<file path="config.mk">
export PLATFORM = ihp-sg13g2
export DESIGN_NAME = cpu_debug_writer
export DESIGN_NICKNAME = d
export VERILOG_FILES = /design/src/rtl/cpu_debug_writer_pkg.sv /design/src/rtl/cpu_debug_writer_edge_detect.sv /design/src/rtl/cpu_debug_writer.sv
export SDC_FILE = /design/constraint.sdc
export NUM_CORES = 1
export LEC_CHECK = 0
export BUFFER_PORTS_ARGS = -buffer_cell sg13g2_buf_2
export CAP_MARGIN = 20
export CORE_ASPECT_RATIO = 1.2
export CORE_MARGIN = 24
export CORE_UTILIZATION = 59
export CTS_CLUSTER_SIZE = 7
export DETAILED_ROUTE_END_ITERATION = 10
export GPL_TIMING_DRIVEN = 0
export PLACE_DENSITY = 0.87
export SYNTH_ARGS = -nofsm -noshare
export SYNTH_HDL_FRONTEND = slang
export SYNTH_SLANG_ARGS = --single-unit
export TNS_END_PERCENT = 1
</file>
<file path="constraint.sdc">
create_clock -name i_w_clk -period 2.4 [get_ports i_w_clk]
set_input_delay 0.36 -clock i_w_clk [delete_from_list [all_inputs] [get_ports i_w_clk]]
set_output_delay 0.36 -clock i_w_clk [all_outputs]
set_load 0.02 [all_outputs]
</file>
<file path="src/rtl/cpu_debug_writer_pkg.sv">
// Shared encodings for the CPU debug write path.
package cpu_debug_writer_pkg;

  typedef enum logic [1:0] {
    ST_IDLE = 2'd0,
    ST_REQ  = 2'd1,
    ST_DONE = 2'd2
  } wr_state_e;

  localparam logic TGT_RAM  = 1'b0;
  localparam logic TGT_REGS = 1'b1;

endpackage

</file>
<file path="src/rtl/cpu_debug_writer_edge_detect.sv">
// Button level to single-cycle rising-edge pulse. A button already held when
// reset releases must be seen low once before it can fire.
module dbg_edge_detect (
  input  logic i_clk,
  input  logic i_reset,
  input  logic i_level,
  output logic o_pulse
);

  logic hist_q, hist_d;
  logic armed_q, armed_d;

  // next history and arming state
  always_comb begin
    hist_d  = i_level;
    armed_d = armed_q | ~i_level;
  end

  assign o_pulse = i_level & ~hist_q & armed_q;

  // history registers with synchronous reset
  always_ff @(posedge i_clk) begin
    if (i_reset) begin
      hist_q  <= 1'b0;
      armed_q <= 1'b0;
    end else begin
      hist_q  <= hist_d;
      armed_q <= armed_d;
    end
  end

endmodule

</file>
<file path="src/rtl/cpu_debug_writer.sv">
// Operator-driven debug writer: stage address/data from switches, commit one
// write to the CPU debug port over a req/ack handshake with timeout.
module cpu_debug_writer
  import cpu_debug_writer_pkg::*;
#(
  parameter int p_data_width         = 16,
  parameter int p_address_width      = 10,
  parameter int p_regs_address_width = 3,
  parameter int p_timeout_cycles     = 1000
) (
  input  logic                       i_w_clk,
  input  logic                       i_w_reset,
  input  logic [p_address_width-1:0] i_w_in,
  input  logic                       i_w_sel_regs,
  input  logic                       i_w_load_addr,
  input  logic                       i_w_load_data,
  input  logic                       i_w_commit,
  input  logic                       i_w_wr_ack,
  output logic                       o_w_wr_req,
  output logic                       o_w_wr_regs,
  output logic [p_address_width-1:0] o_w_wr_addr,
  output logic [p_data_width-1:0]    o_w_wr_data,
  output logic [p_address_width-1:0] o_w_stage_addr,
  output logic [p_data_width-1:0]    o_w_stage_data,
  output logic                       o_w_busy,
  output logic                       o_w_error,
  output logic [7:0]                 o_w_wr_count
);

  localparam int unsigned CNT_W = $clog2(p_timeout_cycles + 1);
  localparam logic [CNT_W-1:0] TMO_LAST = CNT_W'(p_timeout_cycles - 1);

  logic commit_p, load_addr_p, load_data_p;

  dbg_edge_detect u_edge_commit (
    .i_clk(i_w_clk), .i_reset(i_w_reset), .i_level(i_w_commit), .o_pulse(commit_p)
  );
  dbg_edge_detect u_edge_load_addr (
    .i_clk(i_w_clk), .i_reset(i_w_reset), .i_level(i_w_load_addr), .o_pulse(load_addr_p)
  );
  dbg_edge_detect u_edge_load_data (
    .i_clk(i_w_clk), .i_reset(i_w_reset), .i_level(i_w_load_data), .o_pulse(load_data_p)
  );

  wr_state_e                  state_q, state_d;
  logic                       req_q, req_d;
  logic                       wr_regs_q, wr_regs_d;
  logic [p_address_width-1:0] wr_addr_q, wr_addr_d;
  logic [p_data_width-1:0]    wr_data_q, wr_data_d;
  logic [p_address_width-1:0] stage_addr_q, stage_addr_d;
  logic [p_data_width-1:0]    stage_data_q, stage_data_d;
  logic                       busy_q, busy_d;
  logic                       error_q, error_d;
  logic [7:0]                 count_q, count_d;
  logic [CNT_W-1:0]           tmo_q, tmo_d;

  // staging, handshake FSM and timeout next-state logic
  always_comb begin
    state_d      = state_q;
    req_d        = req_q;
    wr_regs_d    = wr_regs_q;
    wr_addr_d    = wr_addr_q;
    wr_data_d    = wr_data_q;
    stage_addr_d = stage_addr_q;
    stage_data_d = stage_data_q;
    busy_d       = busy_q;
    error_d      = error_q;
    count_d      = count_q;
    tmo_d        = tmo_q;

    case (state_q)
      ST_IDLE: begin
        // commit outranks loads; lower-priority edges in the same cycle are dropped
        if (commit_p) begin
          state_d   = ST_REQ;
          req_d     = 1'b1;
          busy_d    = 1'b1;
          error_d   = 1'b0;
          tmo_d     = '0;
          wr_regs_d = i_w_sel_regs;
          wr_data_d = stage_data_q;
          if (i_w_sel_regs == TGT_REGS) begin
            wr_addr_d = p_address_width'(stage_addr_q[p_regs_address_width-1:0]);
          end else begin
            wr_addr_d = stage_addr_q;
          end
        end else if (load_addr_p) begin
          stage_addr_d = i_w_in;
        end else if (load_data_p) begin
          stage_data_d = {stage_data_q[p_data_width-5:0], i_w_in[3:0]};
        end
      end
      ST_REQ: begin
        // ack is checked before expiry so a last-cycle ack still succeeds
        if (i_w_wr_ack) begin
          state_d = ST_DONE;
          req_d   = 1'b0;
          count_d = count_q + 8'd1;
        end else if (tmo_q == TMO_LAST) begin
          state_d = ST_IDLE;
          req_d   = 1'b0;
          busy_d  = 1'b0;
          error_d = 1'b1;
        end else begin
          tmo_d = tmo_q + CNT_W'(1);
        end
      end
      ST_DONE: begin
        state_d = ST_IDLE;
        busy_d  = 1'b0;
      end
      default: begin
        state_d = ST_IDLE;
        req_d   = 1'b0;
        busy_d  = 1'b0;
      end
    endcase
  end

  // state and output registers with synchronous reset
  always_ff @(posedge i_w_clk) begin
    if (i_w_reset) begin
      state_q      <= ST_IDLE;
      req_q        <= 1'b0;
      wr_regs_q    <= 1'b0;
      wr_addr_q    <= '0;
      wr_data_q    <= '0;
      stage_addr_q <= '0;
      stage_data_q <= '0;
      busy_q       <= 1'b0;
      error_q      <= 1'b0;
      count_q      <= '0;
      tmo_q        <= '0;
    end else begin
      state_q      <= state_d;
      req_q        <= req_d;
      wr_regs_q    <= wr_regs_d;
      wr_addr_q    <= wr_addr_d;
      wr_data_q    <= wr_data_d;
      stage_addr_q <= stage_addr_d;
      stage_data_q <= stage_data_d;
      busy_q       <= busy_d;
      error_q      <= error_d;
      count_q      <= count_d;
      tmo_q        <= tmo_d;
    end
  end

  assign o_w_wr_req     = req_q;
  assign o_w_wr_regs    = wr_regs_q;
  assign o_w_wr_addr    = wr_addr_q;
  assign o_w_wr_data    = wr_data_q;
  assign o_w_stage_addr = stage_addr_q;
  assign o_w_stage_data = stage_data_q;
  assign o_w_busy       = busy_q;
  assign o_w_error      = error_q;
  assign o_w_wr_count   = count_q;

endmodule

</file>
==> results of run 1 <==
==> layout make-up <==
class	count	area (sq um)	area share (%)
buffer	24	192.3	2.226
clock buffer	17	391.9	4.537
clock inverter	14	76.20	0.8822
inverter	11	59.88	0.6931
multi-input combinational	268	2420	28.02
sequential	82	4017	46.50
tie	82	595.1	6.889
timing repair buffer	102	885.4	10.25
==> synth_stat cells, types with 6 or more instances <==
cell type	count
o21ai_1	21
nand3_1	6
nand4_1	8
inv_1	11
buf_1	17
dfrbpq_1	82
nor3_1	6
nor2_1	20
buf_2	6
nand3b_1	10
a21oi_1	62
nor2b_1	7
a21o_1	6
nand2_1	91
==> registers in the layout (all words and copies together) (netlist names), 2 cells and up <==
register,cells
o_w_wr_count,8
o_w_wr_addr,10
o_w_stage_data,16
o_w_wr_data,16
o_w_stage_addr,10
state_q,2
tmo_q,10
==> metrics by stage <==
step,utilization (%),cell area (sq um),cells,setup WS (ps)
5_1_grt,78.56,8638,600,776.6
2_1_floorplan,-,7285,467,1224
3_5_place_dp,74.31,8170,569,751.4
3_3_place_gp,72.85,8011,547,967.4
6_report,78.56,8638,600,902.8
4_1_cts,78.56,8638,600,924.2
==> layer usage <==
metal	global-route usage [%]	vias up	routed length (um)	share of wire (%)
Metal1	-	1704	-	-
Metal2	23.69	1437	7904	56
Metal3	11.14	97	5491	39
Metal4	0.3935	2	657	4.7
Metal5	0	-	3	0.021
==> where the power goes <==
part | switching, mW | total (mW) | internal (mW)
Combinational | 0.0890 | 0.131 | 0.0422
Sequential | 0.00829 | 1.88 | 1.87
Clock | 0.364 | 0.883 | 0.520
Total | 0.461 | 2.89 | 2.43
==> critical path, cell delays in order (launching register included) <==
cell,delay (ps)
dfrbpq_1,240
nor2b_2,230
nand2b_1,130
a22oi_1,210
buf_4,160
buf_1,180
a21oi_1,110
a21o_1,130
==> kinds of logic after synthesis <==
group                  synth area share [%]
buffers and inverters                 3.766
other                                0.1084
multiplexers                         0.5419
AO/OA/AOI/OAI                         12.92
AND/OR/NAND/NOR                       20.94
flip-flops                            59.98
XOR/XNOR                              1.734
==> how the worst min path moves through the flow <==
stage / start / end / slack, ps / cells after the start
2_1_floorplan: u_edge_commit.armed_q / u_edge_commit.armed_q / 270 / 2
3_3_place_gp: o_w_wr_addr[3] / o_w_wr_addr[3] / 280 / 2
3_5_place_dp: o_w_wr_data[15] / o_w_wr_data[15] / 290 / 2
4_1_cts: i_w_commit / u_edge_commit.armed_q / 170 / 2
5_1_grt: i_w_load_addr / u_edge_load_addr.hist_q / 150 / 2
6_report: i_w_commit / u_edge_commit.armed_q / 180 / 2
==> out/qor.yml, run 1 <==
pwr:
  powerDensity_nw_per_um2: 335.0
  fin_total_pwr_mw: 2.893
  irDropWorstVdd_uv: 6274
  leakage_nw: 195.3
critical_path:
  worstPathMaxFanout: 8
  cp-start-kind: "flop"
  endpoint: "tmo_q[3]"
  reg2regPathDepth: 7
  endpoint_kind: "flop"
  reg2reg_slack_ps: 900
  required_ps: 2620
  worstSetupStartpoint: "state_q[0]"
  path_class: "flop to flop"
  r2r-end: "tmo_q[3]"
  arrival_ps: 1720
  rr_startpoint: "state_q[0]"
synthesis:
  seq_area_frac_synth_pct: 59.98
  ys_ff_latch: 82
  syn_area_per_cell_sq_um: 17.35
  netlist_area_sq_um: 6697
  ys_warn_count: 1
  synth.area.top_cells: "dfrbpq_1 (60%), nand2_1 (9.9%), a21oi_1 (8.4%)"
  synth_cell_type_count: 30
  synth_top_area_share_pct: 59.98
  syn_inst: 386
  synth_top_flop_cell: "dfrbpq_1"
  synth_top_area_cell: "dfrbpq_1"
cells_and_area:
  n_antenna_cell: 0
  final_common_cell: "nand2_1"
  fillCellCount: 461
  final_cell_mix: "nand2_1 (91), buf_2 (86), dfrbpq_1 (82), tiehi (82), a21oi_1 (62)"
  drive_above_1_share_pct: 18.00
  nets: 605
  syn2layout_area_growth_pct: 28.99
timing:
  rsz0062_at_grt: "no"
  drv_slew: 0
  hold_viol: 0
  slew_headroom_pct: 89.76
  hold_slack_ps: 183.8
  period_needed_ps: 1497
  tns_ps: 0
  drv_fanout: 1
  max_freq_mhz: 667.9
  fin_skew_ps: 3.816
  fin_crit_sh_pct: 62.38
  max_slew.worst_pin.slew_ps: 256.9
  setup_viol: 0
route:
  drtIter0Drc: 251
  first_pass_iters: 4
  drc: 0
  ant_nets: 0
  wl_per_cell_um: 23.43
  via_per_inst: 5.400
  num_vias: 3240
  routed_wl_mm: 14.06
global_routing:
  grt.total_usage_pct: 8.359
  grt_pass1_vias: 3202
  grt_max_degree: 17
  grt_overflow: 0
  grt_pass1_wl_mm: 21.89
  grt_antenna_before_repair: 0
floorplanning:
  die_area_sq_um: 23930
  boundaryPins: 81
  rows: 30
  die_w_um: 145.3
  taps: 0
  die_h_um: 164.7
  start_util_pct: 60.91
  core-area_sq_um: 11000
placement:
  dp_hpwl_mm: 11.25
  gp_congestion: 0.5348
  portBuffers: 80
outcome:
  violations: "max-fanout violations"
  status: "finished with violations"
clocking:
  cts_buffers: 17
  htree_levels: 4
  cts_resized: 0
  cts_setup_buffers: 0
  insertion_delay_ps: 330
  cts-root-buf: "buf_4"
  cts_max_path_buffers: 2
  clkTransAtPathRegs_ps: 30
  cts_tree: "built"
  clock_sinks: 82
  hold_buffers: 0
run:
  max_cap_viol_count: 0
worst_hold_path:
  hold_path.class: "input port to flop"
Power figures use the tool's default switching activity.
==> inputs of run 2 (changes only) <==
--- a/config.mk
+++ b/config.mk
@@ -5,15 +5,16 @@
 export SDC_FILE = /design/constraint.sdc
 export NUM_CORES = 1
 export LEC_CHECK = 0
+export ABC_AREA = 1
 export BUFFER_PORTS_ARGS = -buffer_cell sg13g2_buf_2
 export CAP_MARGIN = 20
 export CORE_ASPECT_RATIO = 1.2
 export CORE_MARGIN = 24
-export CORE_UTILIZATION = 59
+export CORE_UTILIZATION = 54
 export CTS_CLUSTER_SIZE = 7
 export DETAILED_ROUTE_END_ITERATION = 10
 export GPL_TIMING_DRIVEN = 0
-export PLACE_DENSITY = 0.87
+export PLACE_DENSITY = 0.81
 export SYNTH_ARGS = -nofsm -noshare
 export SYNTH_HDL_FRONTEND = slang
 export SYNTH_SLANG_ARGS = --single-unit
==> constraint.sdc (replaced) <==
create_clock -name i_w_clk -period 1.55 [get_ports i_w_clk]
set_input_delay 0.2325 -clock i_w_clk [delete_from_list [all_inputs] [get_ports i_w_clk]]
set_output_delay 0.2325 -clock i_w_clk [all_outputs]
set_load 0.02 [all_outputs]
==> run 2 against run 1 <==
Compared with the run above: the flow still finishes with violations (max-fanout violations); non-clock buffer count shrank 7; clock skew is essentially flat; register-to-register slack lost 700 ps; clock-buffer cell count is the same; sequential cell count is the same; worst hold slack lost 140 ps; sequential share of layout area grew 1.7 points; cell count shrank 2.5%; power grew 62%; critical path type unchanged; largest power group unchanged.
==> out/qor.yml, run 2 <==
timing:
  drv_slew: 0  # unchanged
  fin_crit_sh_pct: 87.19  # +25 points
  fin_ws_ps: 198.5  # -704.3 ps
  hold_slack_ps: 40.30  # -143.5 ps
  max_slew.worst_pin.slew_ps: 238.6  # -18.29 ps
  setup_viol: 0  # unchanged
  drv_fanout: 1  # unchanged
  fin_skew_ps: 3.502  # -0.3145 ps
  max_freq_mhz: 739.9  # +11%
  hold_viol: 0  # unchanged
  slew_headroom_pct: 90.48  # +0.73 points
  rsz0062_at_grt: "no"
  tns_ps: 0  # unchanged
  period_needed_ps: 1352  # -145.7 ps
synthesis:
  synthTopCellsByCount: "dfrbpq_1 (82), a21oi_1 (59), o21ai_1 (52)"
  synth_top_flop_cell: "dfrbpq_1"
  ys_warn_count: 1  # unchanged
  synth_top_area_share_pct: 62.63  # +2.6 points
  netlist_area_sq_um: 6414  # -4.2%
  ys_ff_latch: 82  # unchanged
  synth_cell_type_count: 23  # -23%
  seq_area_frac_synth_pct: 62.63  # +2.6 points
  syn_area_per_cell_sq_um: 17.15  # -1.2%
  synth_top_area_cell: "dfrbpq_1"
  syn_inst: 374  # -3.1%
  synth.area.top_cells: "dfrbpq_1 (63%), a21oi_1 (8.3%), o21ai_1 (7.4%)"
  synth_most_common_cell: "dfrbpq_1"
global_routing:
  grt.total_usage_pct: 7.700  # -0.66 points
  grt_antenna_before_repair: 0  # unchanged
  grt_pass1_vias: 3076  # -3.9%
  grt_max_degree: 17  # unchanged
  grt_pass1_wl_mm: 21.00  # -4.0%
  grt_overflow: 0  # unchanged
critical_path:
  critPathSlowestCell: "dfrbpq_1"
  rr_startpoint: "state_q[0]"
  reg2reg_slack_ps: 200  # -700 ps
  crit_path_max_incr_delay_ps: 200  # -40 ps
  arrival_ps: 1560  # -160 ps
  endpoint_kind: "flop"
  cp-start-kind: "flop"
  endpoint: "o_w_stage_data[14]"
  reg2regPathDepth: 9  # +2
  path_class: "flop to flop"
  required_ps: 1760  # -860 ps
  cpMostUsedCell: "buf_1"
  cp_cell_sequence: "inv_1 -> nand2_1 -> nor2_2 -> nand3_1 -> buf_1 -> buf_2 -> buf_1 -> o21ai_1 -> a21oi_1"
  worstPathMaxFanout: 8  # unchanged
  r2r-end: "o_w_stage_data[14]"
  worstSetupStartpoint: "state_q[0]"
route:
  wl_metal3_mm: 5.082  # -7.4%
  route.metal4.wl_um: 543  # -17%
  first_pass_iters: 4  # unchanged
  num_vias: 3062  # -5.5%
  via_per_inst: 5.234  # -3.1%
  drc: 0  # unchanged
  drtIter0Drc: 191  # -24%
  wl_metal2_mm: 7.851  # -0.67%
  wl_per_cell_um: 23.04  # -1.7%
  ant_nets: 0  # unchanged
  top_layer: "Metal4"
  routed_wl_mm: 13.48  # -4.1%
placement:
  dpl_cell_area_sq_um: 7864  # -3.8%
  dp_hpwl_mm: 10.89  # -3.2%
  gp_congestion: 0.5067  # -5.3%
  portBuffers: 79  # -1.3%
  place_ws_ps: -12.23  # -763.6 ps
  dp_cells: 554  # -2.6%
floorplanning:
  die_area_sq_um: 24690  # +3.2%
  taps: 0  # unchanged
  rows: 30  # unchanged
  boundaryPins: 81  # unchanged
  core-area_sq_um: 11270  # +2.5%
  die_h_um: 167.4  # +1.6%
  start_util_pct: 56.92  # -4.0 points
  die_w_um: 147.5  # +1.5%
clocking:
  insertion_delay_ps: 340  # about the same
  cts-root-buf: "buf_4"
  clkTransAtPathRegs_ps: 30  # about the same
  cts_tree: "built"
  cts_max_path_buffers: 2  # unchanged
  htree_levels: 4  # unchanged
  hold_buffers: 0  # unchanged
  cts_buffers: 17  # unchanged
  clock_sinks: 82  # unchanged
outcome:
  status: "finished with violations"
  violations: "max-fanout violations"
cells_and_area:
  final_common_cell: "buf_2"
  drive_above_1_share_pct: 19.83  # +1.8 points
  n_antenna_cell: 0  # unchanged
  fillCellCount: 515  # +12%
  stdcell_area_sq_um: 8339  # -3.5%
  fin_cells: 585  # -2.5%
  final_util_pct: 74.01  # -4.6 points
  nets: 590  # -2.5%
  final_cell_mix: "buf_2 (84), dfrbpq_1 (82), tiehi (82)"
  syn2layout_area_growth_pct: 30.01
  regArea_sq_um: 4017  # unchanged
  multiInputGateArea_sq_um: 1961  # -19%
pwr:
  irDropWorstVdd_uv: 3512  # -44%
  fin_total_pwr_mw: 4.685  # +62%
  leakage_nw: 230.5  # +18%
  powerDensity_nw_per_um2: 561.9  # +68%
run:
  max_cap_viol_count: 0  # unchanged
worst_hold_path:
  hold_path.class: "input port to flop"
  whs_path_depth: 2  # unchanged
==> run 2: cell count changes after synthesis, sizes merged, moves of 3 or more <==
cell,previous run,this run
nor4,6,1
nand4,8,0
xor2,5,0
buf,24,20
nand3b,10,0
a22oi,2,7
nand2,91,34
a21oi,62,59
nor2,21,36
a21o,6,0
xnor2,3,0
o21ai,21,52
inv,11,49
nor3,6,15
==> run 2: final cells by class <==
type,count,share of cell area (%)
Clock buffer,17,4.700
Tie cell,82,7.137
Clock inverter,14,0.9138
Sequential cell,82,48.17
Buffer,20,1.893
Inverter,49,3.285
Multi-Input combinational cell,222,23.52
Timing Repair Buffer,99,10.38
==> run 2: logic make-up after synthesis <==
logic type | Yosys count | share of synthesized area (%)
AOI/OAI and AO/OA | 118 | 16.88
other | 1 | 0.1132
buffers and inverters | 69 | 6.733
DFF | 82 | 62.63
and+or+nand+nor | 104 | 13.64
==> run 2: how the worst min path moves through the flow <==
stage,start,end,slack [ps]
after floorplan,tmo_q[3],tmo_q[3],270
after CTS,i_w_commit,u_edge_commit.armed_q,30
after detailed placement,tmo_q[3],tmo_q[3],290
after global routing,i_w_commit,u_edge_commit.armed_q,20
after global placement,tmo_q[5],tmo_q[5],280
final,i_w_commit,u_edge_commit.armed_q,40
==> run 2: critical path: cells and delay by family, from the launching register on <==
family | cells | cell delay, ps
AO/OA/AOI/OAI | 2 | 200
buffers and inverters | 4 | 480
flip-flops | 1 | 200
AND/OR/NAND/NOR | 3 | 330
==> run 2: where the power goes <==
group | switching [mW] | total, mW | internal, mW
registers | 0.0328 | 3.00 | 2.97
clock network | 0.553 | 1.36 | 0.805
logic | 0.218 | 0.325 | 0.107
total | 0.804 | 4.69 | 3.88
==> run 2: metal layers <==
metal,global-route usage (%),vias up
Metal1,-,1627
Metal2,21.54,1343
Metal3,10.35,92
Metal4,0.1646,0
Metal5,0,-
==> run 2: repair_timing <==
item	CTS	global route
hold endpoints to repair	0	0
endpoints found under the setup margin	0	9
resized for setup	0	3
setup buffers	0	0
==> inputs of run 3 (changes only) <==
==> constraint.sdc (replaced) <==
create_clock -name i_w_clk -period 1.55 [get_ports i_w_clk]
set_input_delay 0.0775 -clock i_w_clk [delete_from_list [all_inputs] [get_ports i_w_clk]]
set_output_delay 0.0775 -clock i_w_clk [all_outputs]
set_load 0.02 [all_outputs]
==> run 3 against run 2 <==
Compared with the run above: the run still ends with max-fanout violations unresolved; non-clock buffer count grew 16; setup slack gained 1.1 ps; power grew 0.57%; sequential cell count is the same; worst hold slack gained 210 ps; largest cell class unchanged.
==> out/qor.yml, run 3 (same netlist as run 2, synthesis figures left out) <==
outcome:
  status: "finished with violations"
  violations: "max-fanout violations"
floorplanning:
  core-area_sq_um: 11270  # unchanged
  taps: 0  # unchanged
  die_h_um: 167.4  # unchanged
  rows: 30  # unchanged
  die_area_sq_um: 24690  # unchanged
  boundaryPins: 81  # unchanged
  start_util_pct: 56.92  # unchanged
  die_w_um: 147.5  # unchanged
critical_path:
  worstPathMaxFanout: 8  # unchanged
  endpoint_kind: "flop"
  cp-start-kind: "flop"
  arrival_ps: 1560  # about the same
  path_class: "flop to flop"
  required_ps: 1760  # about the same
placement:
  dp_cells: 554  # unchanged
  portBuffers: 79  # unchanged
  gp_congestion: 0.5067  # unchanged
  dp_hpwl_mm: 10.89  # unchanged
  place_ws_ps: 107.2  # +119.4 ps
route:
  wl_per_cell_um: 22.79  # -1.1%
  ant_nets: 0  # unchanged
  drc: 0  # unchanged
  first_pass_iters: 4  # unchanged
  drtIter0Drc: 228  # +19%
  num_vias: 3128  # +2.2%
  via_per_inst: 5.205  # -0.56%
  routed_wl_mm: 13.70  # +1.6%
clocking:
  cts_tree: "built"
  insertion_delay_ps: 340  # about the same
  cts_max_path_buffers: 2  # unchanged
  clkTransAtPathRegs_ps: 30  # about the same
  cts_setup_buffers: 0  # unchanged
  htree_levels: 4  # unchanged
  clock_sinks: 82  # unchanged
  cts_buffers: 17  # unchanged
  cts-root-buf: "buf_4"
pwr:
  power.share.combinational_pct: 7.4  # +0.5 points
  fin_total_pwr_mw: 4.712  # +0.57%
  powerDensity_nw_per_um2: 547.9  # -2.5%
  irDropWorstVdd_uv: 3511  # about the same
  clkPwrFrac_pct: 28.9  # about the same
  p_int_mw: 3.902  # +0.56%
  p_switching_mw: 0.8098  # +0.66%
  seq_power_share_pct: 63.7  # -0.4 points
  netSwitchingFraction_pct: 17.18  # about the same
  leakage_nw: 221.1  # -4.1%
global_routing:
  grt.total_usage_pct: 7.862  # +0.16 points
  grt_pass1_wl_mm: 21.49  # +2.3%
  grt_overflow: 0  # unchanged
  grt_max_degree: 17  # unchanged
  grt_antenna_before_repair: 0  # unchanged
  grt_pass1_vias: 3134  # +1.9%
timing:
  fin_crit_sh_pct: 87.12  # about the same
  hold_viol: 0  # unchanged
  hold_slack_ps: 245.8  # +205.5 ps
  rsz0062_at_grt: "no"
  setup_viol: 0  # unchanged
  tns_ps: 0  # unchanged
  max_slew.worst_pin.slew_ps: 238.8  # +0.1945 ps
  period_needed_ps: 1350  # -1.117 ps
  max_freq_mhz: 740.5  # about the same
  fin_ws_ps: 199.6  # +1.117 ps
  fin_skew_ps: 3.574  # +0.07197 ps
  drv_fanout: 1  # unchanged
  slew_headroom_pct: 90.48  # about the same
  drv_slew: 0  # unchanged
cells_and_area:
  drive_above_1_share_pct: 19.30  # -0.53 points
  n_antenna_cell: 0  # unchanged
  final_common_cell: "buf_2"
  fin_cells: 601  # +2.7%
  syn2layout_area_growth_pct: 34.09
  nets: 606  # +2.7%
  final_cell_mix: "buf_2 (84), dfrbpq_1 (82), tiehi (82)"
run:
  max_cap_viol_count: 0  # unchanged
worst_hold_path:
  hold_path.class: "input port to flop"
## run 3: power by group through the flow
stage / clock network (mW) / logic [mW] / registers (mW)
after floorplan: 0 / 0.147 / 3.06
after global placement: 0 / 0.300 / 3.03
after detailed placement: 0 / 0.322 / 3.03
after CTS: 1.38 / 0.349 / 3.00
after global routing: 1.48 / 0.392 / 3.01
final: 1.36 / 0.351 / 3.00
## run 3: worst max-delay path: stages, from the launching register on
cell and delay [ps]:
dfrbpq_1 200, inv_1 60, nand2_1 90, nor2_2 120, nand3_1 120, buf_1 140, buf_2 100, buf_1 180
o21ai_1 140, a21oi_1 60
## run 3: metrics by stage
step | utilization [%] | area [sq um]
after floorplan | - | 7002
after global placement | 68.50 | 7718
after detailed placement | 69.79 | 7864
after CTS | 76.26 | 8593
after global routing | 76.33 | 8600
final | 76.33 | 8600
## run 3: worst paths after layout
| check | cells past startpoint | end | start | slack (ps) |
|---|---|---|---|---|
| max | 9 | o_w_stage_data[14] | state_q[0] | 200 |
| min reg2reg | 2 | tmo_q[3] | tmo_q[3] | 290 |
| max reg2reg | 9 | o_w_stage_data[14] | state_q[0] | 200 |
| min | 3 | u_edge_commit.armed_q | i_w_commit | 250 |
## run 3: cell type report
type,count,area (sq um)
clock buffer,17,391.9
buffer,20,157.9
fill,490,2667
multi-input combinational,222,1961
inverter,49,274.0
timing repair buffer,115,1127
tie,82,595.1
sequential,82,4017
clock inverter,14,76.20
## run 3: repair_timing
item	4_1_cts	5_1_grt
gates resized for setup	0	3
hold buffers	16	0
setup endpoints to repair	0	9
hold endpoints to repair	26	0
## run 3: routing by layer
layer | track usage, % | routed length, um | vias up
Metal5 | 0 | 0 | -
Metal4 | 0.1646 | 614 | 0
Metal3 | 10.42 | 5140 | 97
Metal2 | 22.18 | 7944 | 1371
Metal1 | - | - | 1660
